--- config.mk ---
export PLATFORM = asap7
export DESIGN_NAME = bram_seq_ctrl
export DESIGN_NICKNAME = d
export VERILOG_FILES = /design/src/rtl/bram_seq_ctrl.sv
export SDC_FILE = /design/constraint.sdc
export NUM_CORES = 1
export LEC_CHECK = 0
export BUFFER_PORTS_ARGS = -buffer_cell BUFx2_ASAP7_75t_R
export CORE_UTILIZATION = 61
export CORNER = BC
export DETAILED_ROUTE_END_ITERATION = 10
export PLACE_DENSITY = 0.95
export SYNTH_ARGS = -nofsm -noshare
export SYNTH_HDL_FRONTEND = slang
export SYNTH_SLANG_ARGS = --single-unit
--- constraint.sdc ---
# times in ps, capacitances in fF
create_clock -name CLK -period 650 [get_ports CLK]
set_input_delay 130 -clock CLK [delete_from_list [all_inputs] [get_ports CLK]]
set_output_delay 130 -clock CLK [all_outputs]
set_load 5 [all_outputs]
--- src/rtl/bram_seq_ctrl.sv ---
// Two-port byte-serial BRAM sequencer.
// Requesters A and B share a byte-wide BRAM; each granted access is split
// into 1, 2 or 4 single-byte BRAM cycles, and reads are reassembled
// little-endian with optional sign extension.
//
// state | meaning
// IDLE  | waiting for a request; arbitrates and latches the winner
// ISSUE | one BRAM byte access per cycle, byte index 0..N-1
// DRAIN | reads only: collect the last registered BRAM byte
// DONE  | one-cycle ACK (and ERR for misaligned) to the granted port
module bram_seq_ctrl #(
  parameter int ADDR_WIDTH = 8
) (
  input  logic                  CLK,
  input  logic                  RST,
  input  logic                  A_REQ,
  input  logic                  A_WE,
  input  logic                  A_SIGNED,
  input  logic [1:0]            A_SIZE,
  input  logic [ADDR_WIDTH-3:0] A_ADDR,
  input  logic [31:0]           A_WDATA,
  output logic                  A_ACK,
  output logic                  A_ERR,
  output logic [31:0]           A_RDATA,
  input  logic                  B_REQ,
  input  logic                  B_WE,
  input  logic                  B_SIGNED,
  input  logic [1:0]            B_SIZE,
  input  logic [ADDR_WIDTH-3:0] B_ADDR,
  input  logic [31:0]           B_WDATA,
  output logic                  B_ACK,
  output logic                  B_ERR,
  output logic [31:0]           B_RDATA,
  output logic [ADDR_WIDTH-3:0] W_ADDR,
  output logic [ADDR_WIDTH-3:0] R_ADDR,
  output logic                  WRITE_EN,
  output logic                  READ_EN,
  output logic [7:0]            DIN,
  input  logic [7:0]            DOUT
);

  localparam int AW = ADDR_WIDTH - 2;

  typedef enum logic [1:0] {IDLE, ISSUE, DRAIN, DONE} state_t;

  state_t          state, state_nxt;

  // latched request of the current grant
  logic            gnt_b;
  logic            last_b;
  logic            we_q;
  logic            sgn_q;
  logic [1:0]      sz_q;
  logic [AW-1:0]   addr_q;
  logic [31:0]     wdata_q;
  logic            err_q;
  logic [1:0]      idx;
  logic [31:0]     rbuf;
  logic [31:0]     rdata_a, rdata_b;

  // arbitration and winner field mux
  logic            any_req, pick_b;
  logic            req_we, req_sgn, req_mis;
  logic [1:0]      req_sz;
  logic [AW-1:0]   req_addr;
  logic [31:0]     req_wdata;
  logic [1:0]      last_idx;
  logic [1:0]      idx_m1;
  logic [AW-1:0]   acc_addr;
  logic [31:0]     rd_full, rd_ext;

  // Round-robin: on a tie the port not granted last time wins.
  always_comb begin
    any_req   = A_REQ | B_REQ;
    pick_b    = B_REQ & (~A_REQ | ~last_b);
    req_we    = pick_b ? B_WE     : A_WE;
    req_sgn   = pick_b ? B_SIGNED : A_SIGNED;
    req_addr  = pick_b ? B_ADDR   : A_ADDR;
    req_wdata = pick_b ? B_WDATA  : A_WDATA;
    req_sz    = pick_b ? B_SIZE   : A_SIZE;
    if (req_sz == 2'd3) req_sz = 2'd2;
    req_mis   = ((req_sz == 2'd1) && req_addr[0]) ||
                ((req_sz == 2'd2) && (req_addr[1:0] != 2'b00));
  end

  // Byte bookkeeping and read-data assembly with DOUT as the final byte.
  always_comb begin
    last_idx = (sz_q == 2'd0) ? 2'd0 : (sz_q == 2'd1) ? 2'd1 : 2'd3;
    idx_m1   = idx - 2'd1;
    acc_addr = addr_q + AW'(idx);
    rd_full  = rbuf;
    case (sz_q)
      2'd0:    rd_full[7:0]   = DOUT;
      2'd1:    rd_full[15:8]  = DOUT;
      default: rd_full[31:24] = DOUT;
    endcase
    case (sz_q)
      2'd0:    rd_ext = {{24{sgn_q & rd_full[7]}},  rd_full[7:0]};
      2'd1:    rd_ext = {{16{sgn_q & rd_full[15]}}, rd_full[15:0]};
      default: rd_ext = rd_full;
    endcase
  end

  // State register.
  always_ff @(posedge CLK) begin
    if (RST) state <= IDLE;
    else     state <= state_nxt;
  end

  // Next-state and strobe/ACK decode; strobes only exist in ISSUE.
  always_comb begin
    state_nxt = state;
    WRITE_EN  = 1'b0;
    READ_EN   = 1'b0;
    W_ADDR    = '0;
    R_ADDR    = '0;
    DIN       = 8'h00;
    A_ACK     = 1'b0;
    B_ACK     = 1'b0;
    A_ERR     = 1'b0;
    B_ERR     = 1'b0;
    case (state)
      IDLE: begin
        if (any_req) state_nxt = req_mis ? DONE : ISSUE;
      end
      ISSUE: begin
        if (we_q) begin
          WRITE_EN = 1'b1;
          W_ADDR   = acc_addr;
          DIN      = wdata_q[{idx, 3'b000} +: 8];
        end else begin
          READ_EN  = 1'b1;
          R_ADDR   = acc_addr;
        end
        if (idx == last_idx) state_nxt = we_q ? DONE : DRAIN;
      end
      DRAIN: state_nxt = DONE;
      DONE: begin
        A_ACK     = ~gnt_b;
        B_ACK     = gnt_b;
        A_ERR     = ~gnt_b & err_q;
        B_ERR     = gnt_b & err_q;
        state_nxt = IDLE;
      end
      default: state_nxt = IDLE;
    endcase
  end

  // Request latch, byte capture and per-port read data update on entering DONE.
  always_ff @(posedge CLK) begin
    if (RST) begin
      last_b  <= 1'b1;
      gnt_b   <= 1'b0;
      we_q    <= 1'b0;
      sgn_q   <= 1'b0;
      sz_q    <= 2'd0;
      addr_q  <= '0;
      wdata_q <= 32'h0;
      err_q   <= 1'b0;
      idx     <= 2'd0;
      rbuf    <= 32'h0;
      rdata_a <= 32'h0;
      rdata_b <= 32'h0;
    end else begin
      if (state == IDLE && any_req) begin
        gnt_b   <= pick_b;
        last_b  <= pick_b;
        we_q    <= req_we;
        sgn_q   <= req_sgn;
        sz_q    <= req_sz;
        addr_q  <= req_addr;
        wdata_q <= req_wdata;
        err_q   <= req_mis;
        idx     <= 2'd0;
        rbuf    <= 32'h0;
      end
      if (state == ISSUE) begin
        idx <= idx + 2'd1;
        if (!we_q && idx != 2'd0) rbuf[{idx_m1, 3'b000} +: 8] <= DOUT;
      end
      // misaligned and write completions return zero; reads return rd_ext
      if (state != DONE && state_nxt == DONE) begin
        if ((state == IDLE) ? pick_b : gnt_b)
          rdata_b <= (state == DRAIN) ? rd_ext : 32'h0;
        else
          rdata_a <= (state == DRAIN) ? rd_ext : 32'h0;
      end
    end
  end

  assign A_RDATA = rdata_a;
  assign B_RDATA = rdata_b;

endmodule

=== After elaboration in Yosys (flattened, before gate mapping) ===
Index checks and enable logic that the tools add are counted.

* Add/sub/neg operators: 4
* Eq/ne operators: 10
* Shift operators: 3
* Mux-type cells: 40
* Bitwise logic cells: 11
* Reduce and logical (&&, ||, !) cells: 15

{| class="wikitable"
|+ Operator list
! operator !! number
|-
| 32-bit 2-to-1 mux || 6
|-
| 32-bit case mux with 2 select lines || 1
|-
| 8-bit 2-to-1 mux || 5
|-
| 32-bit bitwise mux || 1
|-
| 8-bit by 7-bit variable shift with 32-bit output, first input constant || 1
|-
| 32-bit by 6-bit indexed part select with 8-bit output || 1
|-
| 8-bit by 7-bit indexed part select with 32-bit output || 1
|-
| 6-bit 2-to-1 mux || 5
|-
| 2-bit 2-to-1 mux || 9
|-
| 1-bit 2-to-1 mux || 12
|-
| 2-bit == test, second input constant || 5
|-
| 2-bit case mux with 4 select lines || 1
|-
| 5-bit negator with 7-bit output || 1
|-
| 6-bit by 2-bit adder with 6-bit output || 1
|-
| 2-bit by 1-bit == test with 1-bit output, second input constant || 3
|-
| 2-bit nonzero test || 3
|-
| 1-bit AND || 5
|-
| 1-bit logical AND || 5
|-
| 2-bit zero test || 2
|-
| 1-bit inverter || 4
|-
| 2-bit AND reduction || 2
|-
| 2-bit by 1-bit adder with 2-bit output, second input constant || 1
|-
| 2-bit == test || 1
|-
| 2-bit != test, second input constant || 1
|-
| 5 further kinds || 6
|}

* Flip-flop bits (word level): 145
* Input port bits: 96
* Logic and storage cells: 96

=== Longest topological paths before layout ===
Gate-level depths: netlist (run 1).

* Word-level depth: 15
* Gate-level depth with buffers: 9
* Gate-level depth less buffers: 7

=== Worst setup path after synthesis (run 1) ===
No wires, ideal clock.

* Kind: register to output
* Start: register idx[0]
* End: output port R_ADDR[5]
* Arrival time: 224.7 ps
* Path slack: 295.3 ps
* Stages on the path, launching flop included: 10
* Cell sequence: DFFHQNx1 > BUFx2 > BUFx2 > NOR2x1 > FAx1 > OR3x1 > NOR2x1 > XOR2x2 > INVx1 > AND2x2

* Longest elaborated chain between the ends: 3

{| class="wikitable"
|+ Ends and longest elaborated chain
! what !! line !! source
|-
| start: declaration || 57 || <nowiki>logic [1:0] idx;</nowiki>
|-
| start signal: assignment || 178 || <nowiki>idx <= idx + 2'd1;</nowiki>
|-
| 6-bit by 2-bit adder with 6-bit output || 90 || <nowiki>acc_addr = addr_q + AW'(idx);</nowiki>
|-
| 6-bit 2-to-1 mux || 127 || <nowiki>if (we_q) begin</nowiki>
|-
| 6-bit 2-to-1 mux || 122 || <nowiki>case (state)</nowiki>
|-
| end: declaration || 35 || <nowiki>output logic [ADDR_WIDTH-3:0] R_ADDR,</nowiki>
|}

Every way passes these cells.

=== Final worst setup path (run 1) ===
* Start: register idx[1]
* End: output port W_ADDR[5]

* Longest elaborated chain between the ends: 3

{| class="wikitable"
|+ Ends and longest elaborated chain
! what !! line !! source
|-
| 6-bit by 2-bit adder with 6-bit output || 90 ||
|-
| 6-bit 2-to-1 mux || 127 ||
|-
| 6-bit 2-to-1 mux || 122 ||
|-
| end: declaration || 34 || <nowiki>output logic [ADDR_WIDTH-3:0] W_ADDR,</nowiki>
|}

Every way passes these cells.

==> results of run 1 <==
==> through the flow <==
stage          cells  cell area, um2  setup WS [ps]  hold WS [ps]  utilization [%]
2_1_floorplan    946             114            295          43.6                -
3_3_place_gp    1154             125            171          44.4             67.9
3_5_place_dp    1154             125            168          45.0             67.9
4_1_cts         1186             130            193          45.4             71.0
5_1_grt         1186             130            179          46.8             71.0
6_report        1186             130            191          45.5             71.0
==> final timing paths <==
path / cells after the start / startpoint / endpoint
worst max-delay path: 8 / idx[1]$_SDFFE_PP0P_ / W_ADDR[5]
worst min-delay path: 2 / rbuf[8]$_SDFF_PP0_ / rbuf[8]$_SDFF_PP0_
worst max register to register: 6 / state[1]$_SDFF_PP0_ / A_RDATA[11]$_SDFFE_PP0P_
worst min register to register: 2 / rbuf[8]$_SDFF_PP0_ / rbuf[8]$_SDFF_PP0_
==> power groups by stage <==
stage          logic [mW]  clock network (mW)  registers [mW]
3_3_place_gp        0.672                   0           0.528
6_report            0.692               0.366           0.520
3_5_place_dp        0.680                   0           0.529
5_1_grt             0.714               0.376           0.524
4_1_cts             0.685               0.366           0.520
2_1_floorplan       0.624                   0           0.513
==> registers in the layout, summed over array words and instances, names as in the netlist <==
| name | cells |
|---|---|
| state | 2 |
| A_RDATA | 32 |
| sgn_q | 1 |
| idx | 2 |
| err_q | 1 |
| we_q | 1 |
| last_b | 1 |
| sz_q | 2 |
| B_RDATA | 32 |
| addr_q | 6 |
| gnt_b | 1 |
| rbuf | 24 |
| wdata_q | 32 |
==> area by class of cell <==
class | instances | area, um2 | share of cell area, %
multi-input cells | 618 | 63.1 | 48.3
flip-flops and latches | 137 | 39.9 | 30.6
repair buffers | 191 | 14.0 | 10.8
clock buffers | 23 | 4.90 | 3.76
inverters | 108 | 4.72 | 3.62
well taps | 100 | 2.92 | 2.24
clock inverters | 9 | 0.889 | 0.682
==> worst max-delay path: cells and delay by family (launching register included) <==
family	cells	cell delay, ps
and+or+nand+nor	3	58
adders and majority gates	1	41
xor gates and xnor gates	1	25
buffers and inverters	3	75
DFF	1	63
==> metal layers <==
metal  vias up  GRT usage, %  part of all wire, %
M7           -             0                    0
M6           0             0                    0
M5           0          3.68                  3.8
M4         100          4.79                   13
M3         643          23.4                   48
M2        4509          26.6                   35
M1        3436             -                    -
==> kinds of logic after synthesis <==
kind of cell | after synthesis | synth area share, %
adder cells (fa/ha/maj) | 1 | 0.179
AO/OA/AOI/OAI | 260 | 26.3
flip-flops | 137 | 35.0
buffers and inverters | 191 | 9.83
AND/OR/NAND/NOR | 352 | 28.0
XOR/XNOR | 5 | 0.702
==> layout by cell type, fill, tap and decap left out, types with 4 or more instances in the layout <==
cell type	count
AND2x2	85
AND3x1	9
AO21x1	58
AOI21x1	28
BUFx10	16
BUFx2	185
BUFx3	7
DFFHQNx1	137
INVx1	108
INVx6	4
NAND2x1	74
NOR2x1	82
OA211x2	77
OA21x2	67
OA31x2	18
OR3x1	48
OR4x1	49
XOR2x2	5
==> impl_metrics.csv, run 1 <==
group,metric,value,unit
clock_tree,clkSlewWorstSetupHoldPaths,12,ps
synth,syn_nets,1043,
routing,drt_iter0_drc,317,
routing,wl_per_cell,2.04,um
critical_path,cpMaxStageDelayCell,"DFFHQNx1",
placement,gp_congestion,0.558,
routing,via_per_inst,7.33,
global_route,grt_first_pass_wirelength,3.87,mm
synth,synth.most_common_cell,"DFFHQNx1",
synth,yosysSeqAreaShare,35.0,%
sta,timing.fmax,2.18,GHz
routing,final_antenna_net_count,0,
final_layout,drive_gt1_share,44.6,%
pwr,ir_drop,5.52,mV
routing,wl_m4,314,um
die,die_y,15.7,um
synth,synthTopCellsByCount,"DFFHQNx1, INVx1, AND2x2",
pwr,clkPwrFrac,23.2,%
synth,yosysUniqueCellTypes,31,
synth,ys_async_sr_fraction,0,%
sta,finClkSkew,5.18,ps
pwr,intPower,0.978,mW
die,start_util,62.2,%
sta,slew_headroom,34.5,%
routing,wl_m3,1.17,mm
routing,drt-pass1-iter-count,4,
global_route,grtUsageTotal,12.0,%
synth,ys_seq_elements,137,
routing,drt_wl_total,2.42,mm
synth,syn-mean-instance-area,0.121,um2
die,die_area,246,um2
placement,place_hpwl,1.72,mm
sta,setup-violations-final,0,
clock_tree,cts_tree,"built",
global_route,grt-ovfl-total,0,
critical_path,required,520,ps
sta,hold_viol,0,
pwr,p_per_area,12100,nW/um2
die,core_area,184,um2
routing,wl_m2,850,um
sta,period_minus_slack,459,ps
critical_path,crit_top_cell,"INVx1",
flow_run,drv_cap,0,
sta,period_share,70.6,%
critical_path,regToRegSetupSlack,227,ps
clock_tree,cts.sinks,137,
clock_tree,clock_path_buffers,2,
global_route,first_global_vias,8090,
global_route,grt_start_max_net_pins,68,
clock_tree,cts_resized,0,
critical_path,max_stage_delay,63,ps
pwr,p_comb_share,43.8,%
sta,slew_violations,0,
die,fp.dieW,15.7,um
critical_path,end_kind,"primary output",
sta,rsz0062_at_grt,"no",
synth,yosysTopAreaCell,"DFFHQNx1",
critical_path,cp_max_fo,14,
synth,synth_warnings,1,
clock_tree,cts_hold_buf,0,
final_layout,diodes,0,
routing,vias,8688,
die,pin_count,186,
synth,netlist_area,114,um2
sta,tightest_slew,210,ps
synth,ys_top_cells_by_area,"DFFHQNx1, OA211x2, AND2x2",
pwr,p_total,1.58,mW
critical_path,arrival,329,ps
critical_path,cp_cell_sequence,"INVx1 -> FAx1 -> OR3x1 -> NOR2x1 -> XOR2x2 -> INVx1 -> AND2x2 -> BUFx2",
pwr,switching_share,38.0,%
synth,syn_inst,946,
routing,drcViolationCount,0,
pwr,power.switching,0.599,mW
clock_tree,cts-root-buf,"BUFx4",
die,num_rows,50,
worst_hold_path,hp-class,"reg2reg",
pwr,p_leak,85.2,nW
synth,synth_top_area_share,35.0,%
clock_tree,insertion_delay,63,ps
critical_path,startpoint_type,"flop",
synth,synth_ff_type,"DFFHQNx1",
sta,fin_tns_setup,0,ps
final_layout,fillers,857,
placement,io_buffers,185,
final_layout,nNetsFinal,1170,
clock_tree,h-tree-depth,4,
critical_path,critical_path_class,"reg2out",
clock_tree,cts_made_buffers,17,
final_layout,area_growth,14.2,%
clock_tree,cts_setup_buffers,0,
pwr,p_seq_share,33.0,%
outcome,status,"completed",
(Power assumes the default switching activity.)
==> run 2: changes to the inputs <==
--- a/config.mk
+++ b/config.mk
@@ -6,10 +6,10 @@
 export NUM_CORES = 1
 export LEC_CHECK = 0
 export BUFFER_PORTS_ARGS = -buffer_cell BUFx2_ASAP7_75t_R
-export CORE_UTILIZATION = 61
+export CORE_UTILIZATION = 51
 export CORNER = BC
 export DETAILED_ROUTE_END_ITERATION = 10
-export PLACE_DENSITY = 0.95
+export PLACE_DENSITY = 0.88
 export SYNTH_ARGS = -nofsm -noshare
 export SYNTH_HDL_FRONTEND = slang
 export SYNTH_SLANG_ARGS = --single-unit
==> constraint.sdc (replaced) <==
# times in ps, capacitances in fF
create_clock -name CLK -period 370 [get_ports CLK]
set_input_delay 74 -clock CLK [delete_from_list [all_inputs] [get_ports CLK]]
set_output_delay 74 -clock CLK [all_outputs]
set_load 5 [all_outputs]
==> impl_metrics.csv, run 2 (same netlist as run 1, synthesis figures left out) <==
group,metric,value,unit
critical_path,cp.buffers_inverters,2,
global_route,grtUsagem4,4.70,%
die,pin_count,186,
final_layout,fillers,1154,
placement,pre_cts_ws,63.3,ps
die,core_area,221,um2
clock_tree,clkSlewWorstSetupHoldPaths,12,ps
pwr,intPower,1.82,mW
clock_tree,clock_path_buffers,2,
critical_path,cp_top_family,"simple AND/OR/NAND/NOR gates",
critical_path,startpoint_type,"flop",
routing,vias,8651,
final_layout,multi_input_area,63.1,um2
critical_path,reg2regPathDepth,7,
clock_tree,insertion_delay,63,ps
die,start_util,51.6,%
pwr,power.switching,1.05,mW
critical_path,end_kind,"primary output",
global_route,grtUsageTotal,10.0,%
routing,wl_per_cell,1.98,um
pwr,p_per_area,21600,nW/um2
die,num_rows,55,
routing,drcViolationCount,0,
sta,fin_ws,22.3,ps
sta,period_minus_slack,348,ps
sta,hold_viol,0,
sta,tightest_slew,242,ps
sta,finClkSkew,4.67,ps
placement,io_buffers,185,
global_route,use_m3,19.7,%
final_layout,stdcell_count,1205,
sta,slew_violations,0,
critical_path,regToRegSetupSlack,70,ps
routing,via_per_inst,7.18,
final_layout,final_util,60.0,%
pwr,clkPwrFrac,25.9,%
sta,setup-violations-final,0,
routing,drt-pass1-iter-count,4,
global_route,grt-ovfl-total,0,
critical_path,cp_max_fo,8,
clock_tree,cts_tree,"built",
flow_run,drv_cap,0,
pwr,switching_share,36.5,%
die,fp.dieW,17.0,um
global_route,first_global_vias,7975,
critical_path,cp_cell_sequence,"NOR2x1 -> FAx1 -> OR3x1 -> NOR2x1 -> XOR2x2 -> INVx1 -> AND2x2 -> BUFx2",
sta,whs,37.4,ps
pwr,p_total,2.87,mW
worst_hold_path,hp-class,"in2reg",
sta,period_share,94.0,%
global_route,grt_start_max_net_pins,97,
critical_path,crit_top_cell,"NOR2x1",
final_layout,area_growth,16.3,%
global_route,m2_usage,21.8,%
sta,fin_tns_setup,0,ps
worst_hold_path,min_from,"DOUT[0]",
placement,placed_area,126,um2
final_layout,ff_latch_area,39.9,um2
worst_hold_path,hold_depth,3,
final_layout,nNetsFinal,1179,
pwr,p_comb_share,42.7,%
die,die_area,288,um2
clock_tree,cts-root-buf,"BUFx4",
final_layout,final_cell_mix,"BUFx2, DFFHQNx1, INVx1",
clock_tree,cts_made_buffers,17,
critical_path,r2r_start,"state[1]$_SDFF_PP0_",
placement,place_hpwl,1.71,mm
critical_path,critical_path_class,"reg2out",
final_layout,mostFrequentLayoutCell,"BUFx2",
pwr,p_leak,87.3,nW
routing,drt_iter0_drc,278,
placement,dp_cells,1173,
sta,timing.fmax,2.88,GHz
global_route,grt_first_pass_wirelength,3.78,mm
worst_hold_path,hold_end,"rbuf[8]$_SDFF_PP0_",
outcome,status,"completed",
die,die_y,17.0,um
pwr,p_seq_share,31.4,%
sta,slew_headroom,24.5,%
critical_path,required,296,ps
critical_path,max_stage_delay,56,ps
sta,rsz0062_at_grt,"no",
global_route,top_usage_layer,"M2",
critical_path,reg2reg_to,"A_RDATA[3]$_SDFFE_PP0P_",
clock_tree,cts.sinks,137,
final_layout,design_area,133,um2
routing,final_antenna_net_count,0,
final_layout,diodes,0,
critical_path,arrival,274,ps
placement,gp_congestion,0.568,
pwr,ir_drop,7.21,mV
critical_path,cpMaxStageDelayCell,"DFFHQNx1",
clock_tree,h-tree-depth,4,
routing,drt_wl_total,2.39,mm
final_layout,drive_gt1_share,45.1,%
==> run 2: cell types whose count changed in the layout (fill, tap and decap cells not counted) <==
cell          before  now
BUFx2            185  186
BUFx24             2    5
BUFx3              7   14
BUFx4f             1    0
BUFx6f             0    2
CKINVDCx5p33       0    1
INVx1            108  107
INVx2              0    1
INVx3              3    1
INVx6              4    2
==> run 2: routing by layer <==
layer / wire [um] / vias to the layer above
M6: 0 / 0
M2: 862 / 4602
M1: - / 3454
M5: 82 / 0
M3: 1160 / 508
M7: 0 / -
M4: 279 / 87
==> run 2: cell type report <==
| type | count | area share [%] |
|---|---|---|
| multi-input cells | 618 | 47.5 |
| clock buffers | 26 | 4.64 |
| inverters | 108 | 3.57 |
| flip-flops and latches | 137 | 30.1 |
| clock inverters | 6 | 0.625 |
| well taps | 110 | 2.41 |
| repair buffers | 200 | 11.2 |
==> run 2: power by group through the flow <==
stage / Sequential [mW] / Combinational (mW) / Clock, mW
global placement: 0.919 / 1.21 / 0
floorplan: 0.901 / 1.10 / 0
detailed placement: 0.920 / 1.22 / 0
finish: 0.902 / 1.23 / 0.743
global route: 0.909 / 1.28 / 0.765
CTS: 0.903 / 1.22 / 0.745
==> run 2: how the worst max path moves through the flow <==
stage,start,end,slack (ps),cells after the start
final,idx[0]$_SDFFE_PP0P_,W_ADDR[5],22,8
after global routing,idx[0]$_SDFFE_PP0P_,W_ADDR[5],13,8
after CTS,idx[1]$_SDFFE_PP0P_,W_ADDR[5],8,8
after detailed placement,B_REQ,B_RDATA[12]$_SDFFE_PP0P_,63,7
after global placement,B_REQ,B_RDATA[4]$_SDFFE_PP0P_,67,7
after floorplan,idx[0]$_SDFFE_PP0P_,R_ADDR[5],71,9
==> run 2: worst min-delay path, cell delays in order <==
cell and delay, ps:
BUFx2 17, NAND2x1 12, AOI21x1 8
==> run 2: what timing repair did <==
| item | CTS | global route |
|---|---|---|
| setup endpoints to repair | 0 | 2 |
| hold buffers | 0 | 0 |
| setup buffers | 0 | 0 |
| resized for setup | 0 | 1 |
==> run 3: changes to the inputs <==
--- a/config.mk
+++ b/config.mk
@@ -6,10 +6,10 @@
 export NUM_CORES = 1
 export LEC_CHECK = 0
 export BUFFER_PORTS_ARGS = -buffer_cell BUFx2_ASAP7_75t_R
-export CORE_UTILIZATION = 51
+export CORE_UTILIZATION = 40
 export CORNER = BC
 export DETAILED_ROUTE_END_ITERATION = 10
-export PLACE_DENSITY = 0.88
+export PLACE_DENSITY = 0.74
 export SYNTH_ARGS = -nofsm -noshare
 export SYNTH_HDL_FRONTEND = slang
 export SYNTH_SLANG_ARGS = --single-unit
==> impl_metrics.csv, run 3 (same netlist as run 1, synthesis figures left out) <==
group,metric,value,unit
outcome,status,"completed",
placement,gp_congestion,0.562,
critical_path,critical_path_class,"reg2out",
sta,finClkSkew,4.56,ps
clock_tree,clock_path_buffers,2,
die,pin_count,186,
final_layout,diodes,0,
die,start_util,40.5,%
critical_path,max_stage_delay,38,ps
global_route,grt_first_pass_wirelength,3.86,mm
critical_path,cp_cell_sequence,"INVx1 -> FAx1 -> OR3x1 -> NOR2x1 -> XOR2x2 -> INVx1 -> AND2x2 -> BUFx2",
clock_tree,cts_made_buffers,17,
sta,fin_tns_setup,0,ps
critical_path,cp_max_fo,12,
pwr,p_leak,87.1,nW
critical_path,cpMaxStageDelayCell,"DFFHQNx1",
placement,placed_area,126,um2
final_layout,design_area,133,um2
final_layout,drive_gt1_share,44.9,%
die,fp.dieW,18.9,um
critical_path,arrival,276,ps
pwr,power.switching,1.05,mW
critical_path,cp.buffers_inverters,3,
final_layout,final_cell_mix,"BUFx2, DFFHQNx1, INVx1",
sta,tightest_slew,195,ps
placement,pre_cts_ws,59.9,ps
routing,drt_iter0_drc,259,
critical_path,startpoint_type,"flop",
pwr,p_per_area,21500,nW/um2
final_layout,area_growth,16.7,%
clock_tree,cts.sinks,137,
critical_path,cp_top_family,"buffers and inverters",
sta,slew_headroom,39.0,%
global_route,grtUsageTotal,8.27,%
die,die_area,357,um2
sta,rsz0062_at_grt,"no",
clock_tree,cts_tree,"built",
critical_path,end_kind,"primary output",
global_route,grt_start_max_net_pins,72,
routing,vias,8463,
placement,place_hpwl,1.78,mm
global_route,grt-ovfl-total,0,
clock_tree,insertion_delay,63,ps
die,die_y,18.9,um
pwr,clkPwrFrac,25.7,%
pwr,intPower,1.82,mW
critical_path,startpoint,"idx[1]$_SDFFE_PP0P_",
critical_path,r2r_start,"state[1]$_SDFF_PP0_",
sta,hold_viol,0,
die,num_rows,62,
routing,via_per_inst,6.95,
routing,drt-pass1-iter-count,5,
sta,timing.fmax,2.85,GHz
final_layout,nNetsFinal,1177,
critical_path,regToRegSetupSlack,48,ps
pwr,ir_drop,7.57,mV
placement,io_buffers,185,
worst_hold_path,min_from,"DOUT[0]",
clock_tree,clkSlewWorstSetupHoldPaths,13,ps
pwr,p_total,2.86,mW
pwr,switching_share,36.5,%
flow_run,drv_cap,0,
clock_tree,cts_setup_buffers,0,
worst_hold_path,hp-class,"in2reg",
critical_path,required,296,ps
sta,slew_violations,0,
clock_tree,cts-root-buf,"BUFx4",
global_route,first_global_vias,7774,
sta,period_minus_slack,350,ps
sta,period_share,94.7,%
pwr,p_comb_share,42.8,%
routing,wl_per_cell,2.03,um
routing,drcViolationCount,0,
clock_tree,h-tree-depth,4,
sta,fin_ws,19.7,ps
pwr,p_seq_share,31.5,%
routing,final_antenna_net_count,0,
sta,setup-violations-final,0,
routing,drt_wl_total,2.47,mm
critical_path,crit_top_cell,"INVx1",
final_layout,mostFrequentLayoutCell,"BUFx2",
die,core_area,282,um2
run 3: layout make-up:
type,count,area [um2]
tap,124,3.62
inverter,108,4.72
timing repair buffer,198,14.8
clock inverter,6,1.02
clock buffer,26,6.12
fill,1485,149
multi-input combinational,618,63.1
sequential,137,39.9
run 3: metal layers:
| layer | global-route usage, % | share of wire (%) | vias to the layer above | wire length [um] |
|---|---|---|---|---|
| M4 | 3.54 | 10 | 92 | 259 |
| M1 | - | - | 3450 | - |
| M7 | 0 | 0 | - | 0 |
| M6 | 0 | 0 | 0 | 0 |
| M3 | 15.4 | 46 | 506 | 1130 |
| M5 | 2.51 | 3.4 | 2 | 84 |
| M2 | 19.2 | 40 | 4413 | 999 |
run 3: through the flow:
stage / utilization [%] / hold WS, ps / std cells
floorplan: - / 43.6 / 946
global placement: 44.7 / 44.6 / 1185
detailed placement: 44.7 / 44.6 / 1185
CTS: 47.3 / 37.0 / 1217
global route: 47.3 / 35.9 / 1217
finish: 47.3 / 38.1 / 1217
run 3: repair_timing:
item,in CTS,in global routing
hold buffers,0,0
setup endpoints to repair,0,2
resized for setup,0,0
run 3: worst paths after layout:
path,to,cells past startpoint
max,W_ADDR[5],8
min,rbuf[8]$_SDFF_PP0_,3
max reg2reg,A_RDATA[2]$_SDFFE_PP0P_,7
min reg2reg,rbuf[12]$_SDFF_PP0_,2
run 3: power by group through the flow:
| stage | clock [mW] | combinational, mW | sequential, mW |
|---|---|---|---|
| detailed placement | 0 | 1.22 | 0.920 |
| floorplan | 0 | 1.10 | 0.901 |
| finish | 0.737 | 1.23 | 0.902 |
| global placement | 0 | 1.21 | 0.920 |
| global route | 0.759 | 1.28 | 0.909 |
| CTS | 0.741 | 1.22 | 0.903 |
run 3: worst register-to-register path, delay by kind of cell, from the launching register on:
kind	cells	stage delay, ps
AO/OA/AOI/OAI	3	84
AND/OR/NAND/NOR	2	112
buffers and inverters	2	58
flip-flops	1	64
